$ cat src/rtl/clock_set_controller.sv
// Time-set sequencer for the digital clock: hour/minute edit, blink,
// auto-repeat, inactivity abort and a one-cycle load strobe.
module clock_set_controller #(
    parameter int TIMEOUT_TICKS = 10,
    parameter int HOLD_TICKS    = 2
) (
    input  logic       clk,
    input  logic       reset,
    input  logic       tick_1hz,
    input  logic       btn_mode,
    input  logic       btn_inc,
    input  logic [4:0] cur_hours,
    input  logic [5:0] cur_minutes,
    output logic       run_en,
    output logic       load_en,
    output logic [4:0] load_hours,
    output logic [5:0] load_minutes,
    output logic [4:0] disp_hours,
    output logic [5:0] disp_minutes,
    output logic       blank_hr,
    output logic       blank_min,
    output logic       editing
);

    typedef enum logic [1:0] {
        RUN     = 2'd0,
        SET_HR  = 2'd1,
        SET_MIN = 2'd2,
        COMMIT  = 2'd3
    } state_t;

    state_t     state, state_n;
    logic       mode_prev, inc_prev;
    logic [4:0] edit_hr;
    logic [5:0] edit_min;
    logic       blink_phase;
    logic [5:0] tmo_cnt;
    logic [3:0] hold_cnt;

    logic mode_rise, inc_rise, rep_ev, inc_ev, tmo_hit;
    logic cap, hr_inc, min_inc, commit_ld;
    logic blink_clr, blink_tog, tmo_clr, tmo_inc;

    assign mode_rise = btn_mode & ~mode_prev;
    assign inc_rise  = btn_inc & ~inc_prev;
    assign rep_ev    = btn_inc & tick_1hz &
                       (hold_cnt == 4'(HOLD_TICKS));
    assign inc_ev    = inc_rise | rep_ev;
    assign tmo_hit   = tick_1hz & ~inc_rise &
                       (tmo_cnt == 6'(TIMEOUT_TICKS - 1));

    // State register; reset always lands in RUN with no load.
    always_ff @(posedge clk or posedge reset) begin
        if (reset) state <= RUN;
        else       state <= state_n;
    end

    // Next state, datapath controls and registered-state outputs.
    always_comb begin
        state_n      = state;
        cap          = 1'b0;
        hr_inc       = 1'b0;
        min_inc      = 1'b0;
        commit_ld    = 1'b0;
        blink_clr    = 1'b0;
        blink_tog    = 1'b0;
        tmo_clr      = 1'b0;
        tmo_inc      = 1'b0;
        run_en       = 1'b0;
        load_en      = 1'b0;
        editing      = 1'b0;
        blank_hr     = 1'b0;
        blank_min    = 1'b0;
        disp_hours   = edit_hr;
        disp_minutes = edit_min;
        unique case (state)
            RUN: begin
                run_en       = 1'b1;
                disp_hours   = cur_hours;
                disp_minutes = cur_minutes;
                if (mode_rise) begin
                    cap       = 1'b1;
                    blink_clr = 1'b1;
                    tmo_clr   = 1'b1;
                    state_n   = SET_HR;
                end
            end
            SET_HR: begin
                editing  = 1'b1;
                blank_hr = blink_phase;
                if (mode_rise) begin
                    blink_clr = 1'b1;
                    tmo_clr   = 1'b1;
                    state_n   = SET_MIN;
                end else if (tmo_hit) begin
                    state_n = RUN;
                end else begin
                    if (inc_ev) begin
                        hr_inc    = 1'b1;
                        blink_clr = 1'b1;
                    end else if (tick_1hz) begin
                        blink_tog = 1'b1;
                    end
                    if (inc_rise)      tmo_clr = 1'b1;
                    else if (tick_1hz) tmo_inc = 1'b1;
                end
            end
            SET_MIN: begin
                editing   = 1'b1;
                blank_min = blink_phase;
                if (mode_rise) begin
                    commit_ld = 1'b1;
                    tmo_clr   = 1'b1;
                    state_n   = COMMIT;
                end else if (tmo_hit) begin
                    state_n = RUN;
                end else begin
                    if (inc_ev) begin
                        min_inc   = 1'b1;
                        blink_clr = 1'b1;
                    end else if (tick_1hz) begin
                        blink_tog = 1'b1;
                    end
                    if (inc_rise)      tmo_clr = 1'b1;
                    else if (tick_1hz) tmo_inc = 1'b1;
                end
            end
            COMMIT: begin
                load_en = 1'b1;
                state_n = RUN;
            end
            default: state_n = RUN;
        endcase
    end

    // Button history, edit fields, blink, timeout and hold counters.
    always_ff @(posedge clk or posedge reset) begin
        if (reset) begin
            mode_prev    <= 1'b0;
            inc_prev     <= 1'b0;
            edit_hr      <= '0;
            edit_min     <= '0;
            blink_phase  <= 1'b0;
            tmo_cnt      <= '0;
            hold_cnt     <= '0;
            load_hours   <= '0;
            load_minutes <= '0;
        end else begin
            mode_prev <= btn_mode;
            inc_prev  <= btn_inc;
            if (!btn_inc)
                hold_cnt <= '0;
            else if (tick_1hz && hold_cnt != 4'(HOLD_TICKS))
                hold_cnt <= hold_cnt + 4'd1;
            if (cap) begin
                edit_hr  <= cur_hours;
                edit_min <= cur_minutes;
            end
            if (hr_inc)
                edit_hr <= (edit_hr == 5'd23) ? 5'd0 : edit_hr + 5'd1;
            if (min_inc)
                edit_min <= (edit_min == 6'd59) ? 6'd0 : edit_min + 6'd1;
            if (blink_clr)      blink_phase <= 1'b0;
            else if (blink_tog) blink_phase <= ~blink_phase;
            if (tmo_clr)      tmo_cnt <= '0;
            else if (tmo_inc) tmo_cnt <= tmo_cnt + 6'd1;
            if (commit_ld) begin
                load_hours   <= edit_hr;
                load_minutes <= edit_min;
            end
        end
    end

endmodule

$ cat config.mk
export PLATFORM = asap7
export DESIGN_NAME = clock_set_controller
export DESIGN_NICKNAME = d
export VERILOG_FILES = /design/src/rtl/clock_set_controller.sv
export SDC_FILE = /design/constraint.sdc
export NUM_CORES = 1
export LEC_CHECK = 0
export BUFFER_PORTS_ARGS = -buffer_cell BUFx2_ASAP7_75t_R
export CORE_ASPECT_RATIO = 0.8
export CORE_MARGIN = 2
export CORE_UTILIZATION = 57
export CORNER = BC
export CTS_BUF_LIST = BUFx16f_ASAP7_75t_R
export CTS_CLUSTER_DIAMETER = 25
export DETAILED_ROUTE_END_ITERATION = 7
export HOLD_SLACK_MARGIN = 10.0
export PLACE_DENSITY = 0.85
export SLEW_MARGIN = 20
export SYNTH_ARGS = -nofsm -noshare
export SYNTH_HDL_FRONTEND = slang
export SYNTH_SLANG_ARGS = --single-unit
$ cat constraint.sdc
# times in ps, capacitances in fF
create_clock -name clk -period 252 [get_ports clk]
set_input_delay 25.2 -clock clk [delete_from_list [all_inputs] [get_ports clk]]
set_output_delay 25.2 -clock clk [all_outputs]
set_load 2 [all_outputs]
# == Word-level counts from Yosys, hierarchy flattened ==
# Index checks and enable logic that the tools add are counted.
# op_classes
addsub,4
n_eq_ne,10
n_mux,47
n_bitwise,11
reduce_logical,7
# op_table
cell,n
6-bit two-way mux,6
1-bit two-way mux,28
5-bit two-way mux,4
6-bit by 1-bit adder with 6-bit output (second input constant),2
2-bit two-way mux,4
4-bit two-way mux,2
2-bit one-hot mux with 4 select lines,1
2-bit nonzero test,4
1-bit AND,6
6-bit by 4-bit == test with 1-bit output (second input constant),1
6-bit == test (second input constant),1
5-bit by 1-bit adder with 5-bit output (second input constant),1
5-bit == test (second input constant),1
4-bit by 1-bit adder with 4-bit output (second input constant),1
2-bit == test (second input constant),2
4-bit by 2-bit == test with 1-bit output (second input constant),1
4-bit by 2-bit inequality test with 1-bit output (second input constant),1
1-bit inverter,4
1-bit one-hot mux with 3 select lines,1
2-bit by 1-bit == test with 1-bit output (second input constant),1
2-bit zero test,1
2-bit by 1-bit inequality test with 1-bit output (second input constant),1
2-bit inequality test (second input constant),1
1-bit one-hot mux with 2 select lines,1
other kinds (3),3
# word_totals
reg_bits,37
in_bits,16

# == Depth between registers and ports, before layout ==
# Gate-level depths: netlist of the first run.
# logic_depth
word_depth,10
depth_mapped,7

# == Worst setup path before layout of the first run ==
# OpenSTA, ideal clock, no wires.
# synth_path
kind,reg2reg
start,reg tmo_cnt[0]
end,reg tmo_cnt[4]
setup_time_ps,14.6
arrival_ps,172.2
required_time_ps,237.4
slack_ps,65.1
path_stages_with_launch,6
path_cell_list,DFFASRHQNx1 -> OR3x1 -> OR4x1 -> OR3x1 -> XOR2x2 -> AND2x2
# synth_between
elab_chain_cells,6
word_cells_on_any_way,12
# synth_rtl
element,line_no,rtl
start: declaration,37,logic [5:0] tmo_cnt;
start signal: assignment,166,else if (tmo_inc) tmo_cnt <= tmo_cnt + 6'd1;
6-bit by 4-bit == test with 1-bit output,50,(tmo_cnt == 6'(TIMEOUT_TICKS - 1));
1-bit AND,49,assign tmo_hit = tick_1hz & ~inc_rise &
1-bit two-way mux,115,end else if (tmo_hit) begin
"1-bit two-way mux, on equally long branches","111, 91",
1-bit one-hot mux with 2 select lines / 1-bit two-way mux (equally long branches),--,
6-bit two-way mux / 2-bit nonzero test (equally long branches),--,
# Several ways; a longest one is shown, not always the timed one. The select of a mux whose other input is x is not followed.
# A chain may end at the register's enable or synchronous reset.

# == Worst setup path after layout of the first run ==
# layout_path
start,reg state[0]
end,out disp_minutes[5]
# layout_between
elab_chain_cells,2
# layout_rtl
element,line_no,rtl
start: declaration,32,"state_t state, state_n;"
start signal: assignment,55,else state <= state_n;
2-bit zero test,76,unique case (state)
6-bit two-way mux,76,
end: declaration,19,"output logic [5:0] disp_minutes,"
# Every way passes these cells.

==> results.md, run 1 <==
* Status: finished, final reports clean
* Power Dens Cells at about 32000 mW/mm^2
* Post-cts resize count at 0
* Clock buffer depth at 2
* M2 WL at roughly 260 um
* Post-route insts no fill at between 300 and 400
* Dpl cells at about 360
* Fill cells at ~280
* M4 Wirelength at between 100 and 150 um
* Highest clock rate at between 4 and 5 GHz
* Post-CTS setup buffer count at 0
* Worst slew pin tran at 88.42 ps
* First-pass GRT wire length at 1094 um
* Remaining Overflow, GRT at 0
* Mapped Area at 32.91 um^2
* Post-place instance area at a little under 40 um^2
* Netlist cell types at 35
* CP max-delay cell: DFFASRHQNx1
* Vias/cell at roughly 7.0
* Critical Path Source Type: flip-flop
* Num CTS Buffers at 5
* GPL Wtd Cong at about 0.56
* #FFs+latches synth at 37
* Top Ports at 43
* Row count at 24
* Fin crit share at just under 90%
* Routed wl M3 at between 300 and 400 um
* Clock power frac at 21.7%
* Antenna cells at 0
* Sequential cell area fraction in the yosys report at ~43%
* P_int at 0.8107 mW
* Drt total wl at a little over 700 um
* Initial Util at 60.28%
* CTS tree: built
* Crit-path cells: NAND2x1 -> INVx1 -> NOR2x1 -> AO21x1 -> BUFx2
* Final Setup Violations at 0
* Slew Viols, Final at 0
* H-tree Lvls at 2
* FF-to-FF setup slack at between 30 and 40 ps
* DRC at 0
* Crit path DAT at 200 ps
* Die ar. at ~130 um^2
* Port bufs at 42
* CTS sink cnt at 37
* Switching pwr at 0.5025 mW
* Routed WL per cell at 1.895 um
* Width of the chip at 12.49 um
* LEAKAGE at roughly 20 nW
* Minimum clock period at approximately 230 ps
* CP Max Fanout at 12
* Largest net degree at the start of global routing at 38
* Clock transition at path regs at 8 ps
* Hold crit path type: input pin to flip-flop
* RSZ-0062 raised after global routing: false
* Vias in the first global route at between 2000 and 2500
* CTS hold repair buffers at 3
* VDD IR max at 0.008807 V
* Ys Warns at 1
* Initial DRT Pass Iterations at 4
* Maximum capacitance violations at 0
* Critical Path RT at 227 ps
* CP Class: flip-flop to primary output
* CP Capture Type: primary output
* Core area at roughly 55 um^2
* Final HPWL from detailed placement at approximately 540 um
* Total power at ~1.3 mW
* Gate power share at roughly 48%
* Design area at between 40 and 50 um^2
* Hold_ws at about 11 ps
* Seq pwr share at between 30 and 40%
* Final ANT Viol Nets at 0
* Root Driver: BUFx16f
* Slew headroom at 72.37%
* Vias post-DR at 2614
* Post-Synthesis Cells at 240
* Die Span Y at 10.80 um
* GRT Total Usage at roughly 6.3%
* Share of cells above drive strength 1 at 32.72%
* Setup Skew at roughly 2.6 ps
* Clock Latency Late Sink at 32 ps
* Setup TNS at 0 ps
* Syn avg cell area at 0.1371 um^2
* Initial DRC count at ~100
* Worst path max stage delay at a little over 70 ps
* Fin. Hold Viols at 0
* Post-layout net count at 339
* Area Overhead vs Synth at 23.31%
* Switching share of power at a little under two fifths
metrics by stage:
stage | setup WS (ps) | util (%)
2_1_floorplan | 65.13 | -
3_3_place_gp | 43.11 | 70.59
3_5_place_dp | 39.88 | 70.59
4_1_cts | 25.86 | 74.33
5_1_grt | 18.80 | 74.33
6_report | 26.57 | 74.33
state kept, by name (all words and copies together) (netlist names):
signal / cells
tmo_cnt: 6
blink_phase: 1
load_hours: 5
load_minutes: 6
edit_hr: 5
edit_min: 6
hold_cnt: 4
mode_prev: 1
state: 2
inc_prev: 1
cells in the mapped netlist:
master       instances  share of area (%)
OR3x2                1               0.31
AND3x1              26                6.9
AND4x1               3               0.93
XOR2x2               2               0.97
AND2x2              11                2.9
INVx1               30                4.0
AO222x2              1               0.53
OR3x1               15                4.0
AOI21x1              1               0.35
BUFx3                3               0.80
OA211x2              7                2.5
AND5x1               2               0.71
OA22x2               1               0.44
NOR2x1               6                1.6
OR5x1                3                1.1
AO21x1              13                3.5
INVx2                1               0.18
XNOR2x1              1               0.53
OAI21x1              8                2.8
BUFx2                6                1.3
AO221x1              7                3.1
NAND2x1             23                6.1
NOR3x1               1               0.49
OR4x2                2               0.71
XNOR2x2              3                1.5
TIEHIx1              1               0.13
DFFASRHQNx1         37                 43
NAND3x1              1               0.49
BUFx6f               1               0.44
OA31x2               1               0.66
OA21x2              15                4.7
AND5x2               1               0.89
AO32x1               3                1.1
OR2x2                2               0.53
OR4x1                1               0.31
path summary, 6_finish.rpt:
| kind | startpoint | end | cells past startpoint |
|---|---|---|---|
| setup / recovery | state[0] | disp_minutes[5] | 5 |
| setup reg to reg | state[0] | tmo_cnt[4] | 5 |
| min in group asynchronous | reset | load_minutes[0] | 3 |
| hold reg to reg | load_hours[2] | load_hours[2] | 2 |
| hold / removal | btn_inc | inc_prev | 2 |
| max in group asynchronous | reset | edit_hr[3] | 3 |
cell usage in the layout (no fill, tap or decap), types with 5 or more instances in the layout:
master | netlist | final
BUFx2 | 6 | 45
DFFASRHQNx1 | 37 | 37
TIEHIx1 | 1 | 37
INVx1 | 30 | 30
AND3x1 | 26 | 26
NAND2x1 | 23 | 23
OA21x2 | 15 | 15
OR3x1 | 15 | 15
AO21x1 | 13 | 13
AND2x2 | 11 | 11
OAI21x1 | 8 | 8
OA211x2 | 7 | 7
AO221x1 | 7 | 7
NOR2x1 | 6 | 6
BUFx16f | 0 | 5
BUFx3 | 3 | 5
power groups by stage:
stage / clock network (mW) / logic (mW) / registers (mW)
6_report: 0.285 / 0.626 / 0.403
4_1_cts: 0.285 / 0.630 / 0.402
5_1_grt: 0.293 / 0.653 / 0.408
2_1_floorplan: 0 / 0.497 / 0.377
3_3_place_gp: 0 / 0.622 / 0.402
3_5_place_dp: 0 / 0.624 / 0.404
kinds of logic (layout without fill, tap and decap cells):
group           Yosys count  in the layout  synth area share, %
xor+xnor                  6              6                2.969
flops                    37             37                42.62
buf+inv                  41             89                6.735
compound gates           57             57                19.58
other cells               1             37               0.1329
simple gates             98             98                27.96
final cells by class:
| type | instances | area [um^2] | area share, % |
|---|---|---|---|
| Tap cell | 48 | 1.400 | 3.450 |
| Sequential cell | 37 | 14.03 | 34.57 |
| Timing Repair Buffer | 50 | 3.718 | 9.163 |
| Clock inverter | 3 | 0.2187 | 0.5390 |
| Clock buffer | 5 | 1.604 | 3.953 |
| Inverter | 31 | 1.371 | 3.378 |
| Multi-Input combinational cell | 161 | 16.62 | 40.96 |
| Tie cell | 37 | 1.618 | 3.989 |
worst max-delay path: cells and delay by family, from the launching register on:
| family | cells | cell delay, ps |
|---|---|---|
| flip-flops | 1 | 71 |
| buffers and inverters | 2 | 49 |
| AND/OR/NAND/NOR | 2 | 28 |
| AO/OA/AOI/OAI | 1 | 18 |
per-layer routing:
metal	part of all wire (%)	GRT usage, %	up-vias
M7	0	0	-
M6	0	0	0
M5	3.0	1.568	0
M4	15	2.913	29
M3	46	11.57	238
M2	36	14.91	1379
M1	-	-	968
Note: power is estimated with default switching activity, not from simulation.
==> inputs of run 2 (changes only) <==
--- a/config.mk
+++ b/config.mk
@@ -8,13 +8,13 @@
 export BUFFER_PORTS_ARGS = -buffer_cell BUFx2_ASAP7_75t_R
 export CORE_ASPECT_RATIO = 0.8
 export CORE_MARGIN = 2
-export CORE_UTILIZATION = 57
+export CORE_UTILIZATION = 45
 export CORNER = BC
 export CTS_BUF_LIST = BUFx16f_ASAP7_75t_R
 export CTS_CLUSTER_DIAMETER = 25
 export DETAILED_ROUTE_END_ITERATION = 7
 export HOLD_SLACK_MARGIN = 10.0
-export PLACE_DENSITY = 0.85
+export PLACE_DENSITY = 0.72
 export SLEW_MARGIN = 20
 export SYNTH_ARGS = -nofsm -noshare
 export SYNTH_HDL_FRONTEND = slang
==> results.md, run 2 (same netlist as run 1, synthesis figures left out) <==
* H-tree Lvls at 2
* Core area at a little under 70 um^2
* Width of the chip at 13.56 um
* LEAKAGE at between 20 and 25 nW
* FF-to-FF setup slack at 38 ps
* Setup TNS at 0 ps
* Routed WL per cell at roughly 1.9 um
* Worst path max stage delay at about 71 ps
* FF-to-FF path depth at 6
* Most common cell after layout, fill and taps aside: BUFx2
* Initial DRT Pass Iterations at 4
* Vias in the first global route at between 2000 and 2500
* Antenna cells at 0
* Final HPWL from detailed placement at about 560 um
* Die Span Y at ~12 um
* Final core occ at 58.59%
* Setup Skew at about 1.8 ps
* Seq. cell area at about 14 um^2
* DRC at 0
* Area Overhead vs Synth at 23.35%
* Switching pwr at between 0.4 and 0.5 mW
* Status: finished, final reports clean
* Most frequent cells in the layout: 45 x BUFx2, 37 x DFFASRHQNx1, 37 x TIEHIx1, 30 x INVx1, 26 x AND3x1
* P_int at roughly 0.81 mW
* Gate power share at approximately half
* Fin. Hold Viols at 0
* Crit path DAT at 201 ps
* Clock buffer depth at 2
* Worst Setup SP: state[0]
* Initial DRC count at 62
* Post-layout net count at 339
* Critical Path RT at 227 ps
* Initial Util at 47.50%
* CP Class: flip-flop to primary output
* Power Dens Cells at approximately 32000 mW/mm^2
* Hold path depth at 2
* Worst R2R End: edit_min[5]
* VDD IR max at 0.008508 V
* Final Setup Violations at 0
* Post-CTS setup buffer count at 0
* Maximum capacitance violations at 0
* Clock power frac at between 20% and 30%
* Seq pwr share at a little under a third
* Worst flop-to-flop path startpoint: state[0]
* Die ar. at 157.9 um^2
* First-pass GRT wire length at 1141 um
* Num CTS Buffers at 5
* CP max-delay cell: DFFASRHQNx1
* CTS sink cnt at 37
* Row count at 27
* Switching share of power at a little under two fifths
* Worst hold endpoint: edit_hr[2]
* Root Driver: BUFx16f
* RSZ-0062 raised after global routing: false
* Slew headroom at about two thirds
* Drt total wl at slightly above 700 um
* Hold crit path type: input pin to flip-flop
* Clock Latency Late Sink at 31 ps
* Crit-path cells: NAND2x1 -> INVx1 -> NOR2x1 -> AO21x1 -> BUFx2
* Area of the multi-input gates at 16.62 um^2
* Minimum clock period at 225.8 ps
* CTS tree: built
* Vias post-DR at approximately 2500
* CP Capture Type: primary output
* Largest net degree at the start of global routing at 23
* Top flop regs: edit_min x6, load_minutes x6, tmo_cnt x6
* Top Ports at 43
* Port bufs at 42
* Slew Viols, Final at 0
* Hold_sp: cur_hours[2]
* GPL Wtd Cong at ~0.55
* Fin crit share at around nine tenths
* Remaining Overflow, GRT at 0
* Vias/cell at about 6.7
* Final ANT Viol Nets at 0
* Clock transition at path regs at about 8.4 ps
* Critical Path Source Type: flip-flop
* Highest clock rate at between 4 and 5 GHz
* GRT Total Usage at ~5.6%
* Fill cells at between 300 and 400
* CP Max Fanout at 12
* Worst slew pin tran at around 110 ps
* Share of cells above drive strength 1 at roughly 32%
[run 2: cell types whose count changed in the layout (fill, tap and decap cells not counted)]
cell,previous run,this run
INVx3,1,0
INVx4,1,0
[run 2: final cells by class]
cell class	instances	area share [%]
clock buffer	5	3.951
sequential	37	34.55
clock inverter	1	0.1437
timing repair buffer	50	9.159
multi-input combinational	161	40.95
tie	37	3.987
inverter	31	3.376
tap	54	3.879
[run 2: timing repair]
item,4_1_cts,5_1_grt
resized for setup,0,0
hold buffers,3,0
hold endpoints to repair,2,0
[run 2: power by group through the flow]
| stage | sequential (mW) | clock, mW | combinational [mW] |
|---|---|---|---|
| floorplan | 0.377 | 0 | 0.497 |
| global placement | 0.399 | 0 | 0.629 |
| detailed placement | 0.400 | 0 | 0.630 |
| CTS | 0.397 | 0.271 | 0.634 |
| global route | 0.404 | 0.280 | 0.659 |
| finish | 0.397 | 0.270 | 0.628 |
[run 2: worst max-delay path: cells and delay by family (launching register included)]
kind | cells | cell delay (ps)
DFF | 1 | 71
buffers and inverters | 2 | 49
and+or+nand+nor | 2 | 28
AOI/OAI and AO/OA | 1 | 18
[run 2: through the flow]
step / total power [mW] / cell area, um^2 / hold slack (ps) / instances / setup slack, ps
after CTS: 1.302 / 40.59 / 11.89 / 376 / 27.50
final: 1.295 / 40.59 / 12.41 / 376 / 26.19
after global placement: 1.028 / 38.71 / 29.09 / 367 / 42.41
after global routing: 1.343 / 40.59 / 11.40 / 376 / 20.31
after detailed placement: 1.030 / 38.71 / 29.12 / 367 / 40.20
after floorplan: 0.8742 / 34.48 / 15.23 / 276 / 65.13
[run 2: routing by layer]
| metal | track usage, % | vias to the layer above | wire length [um] |
|---|---|---|---|
| M5 | 1.518 | 0 | 20 |
| M2 | 13.36 | 1358 | 286 |
| M4 | 2.456 | 29 | 90 |
| M7 | 0 | - | 0 |
| M1 | - | 965 | - |
| M3 | 10.01 | 165 | 313 |
| M6 | 0 | 0 | 0 |
[run 2: how the worst max path moves through the flow]
stage / to / slack, ps / cells after the start
after floorplan: tmo_cnt[4] / 65 / 5
after global placement: tmo_cnt[4] / 42 / 5
after detailed placement: tmo_cnt[4] / 40 / 5
after CTS: disp_minutes[5] / 28 / 5
after global routing: disp_minutes[5] / 20 / 5
final: disp_minutes[5] / 26 / 5
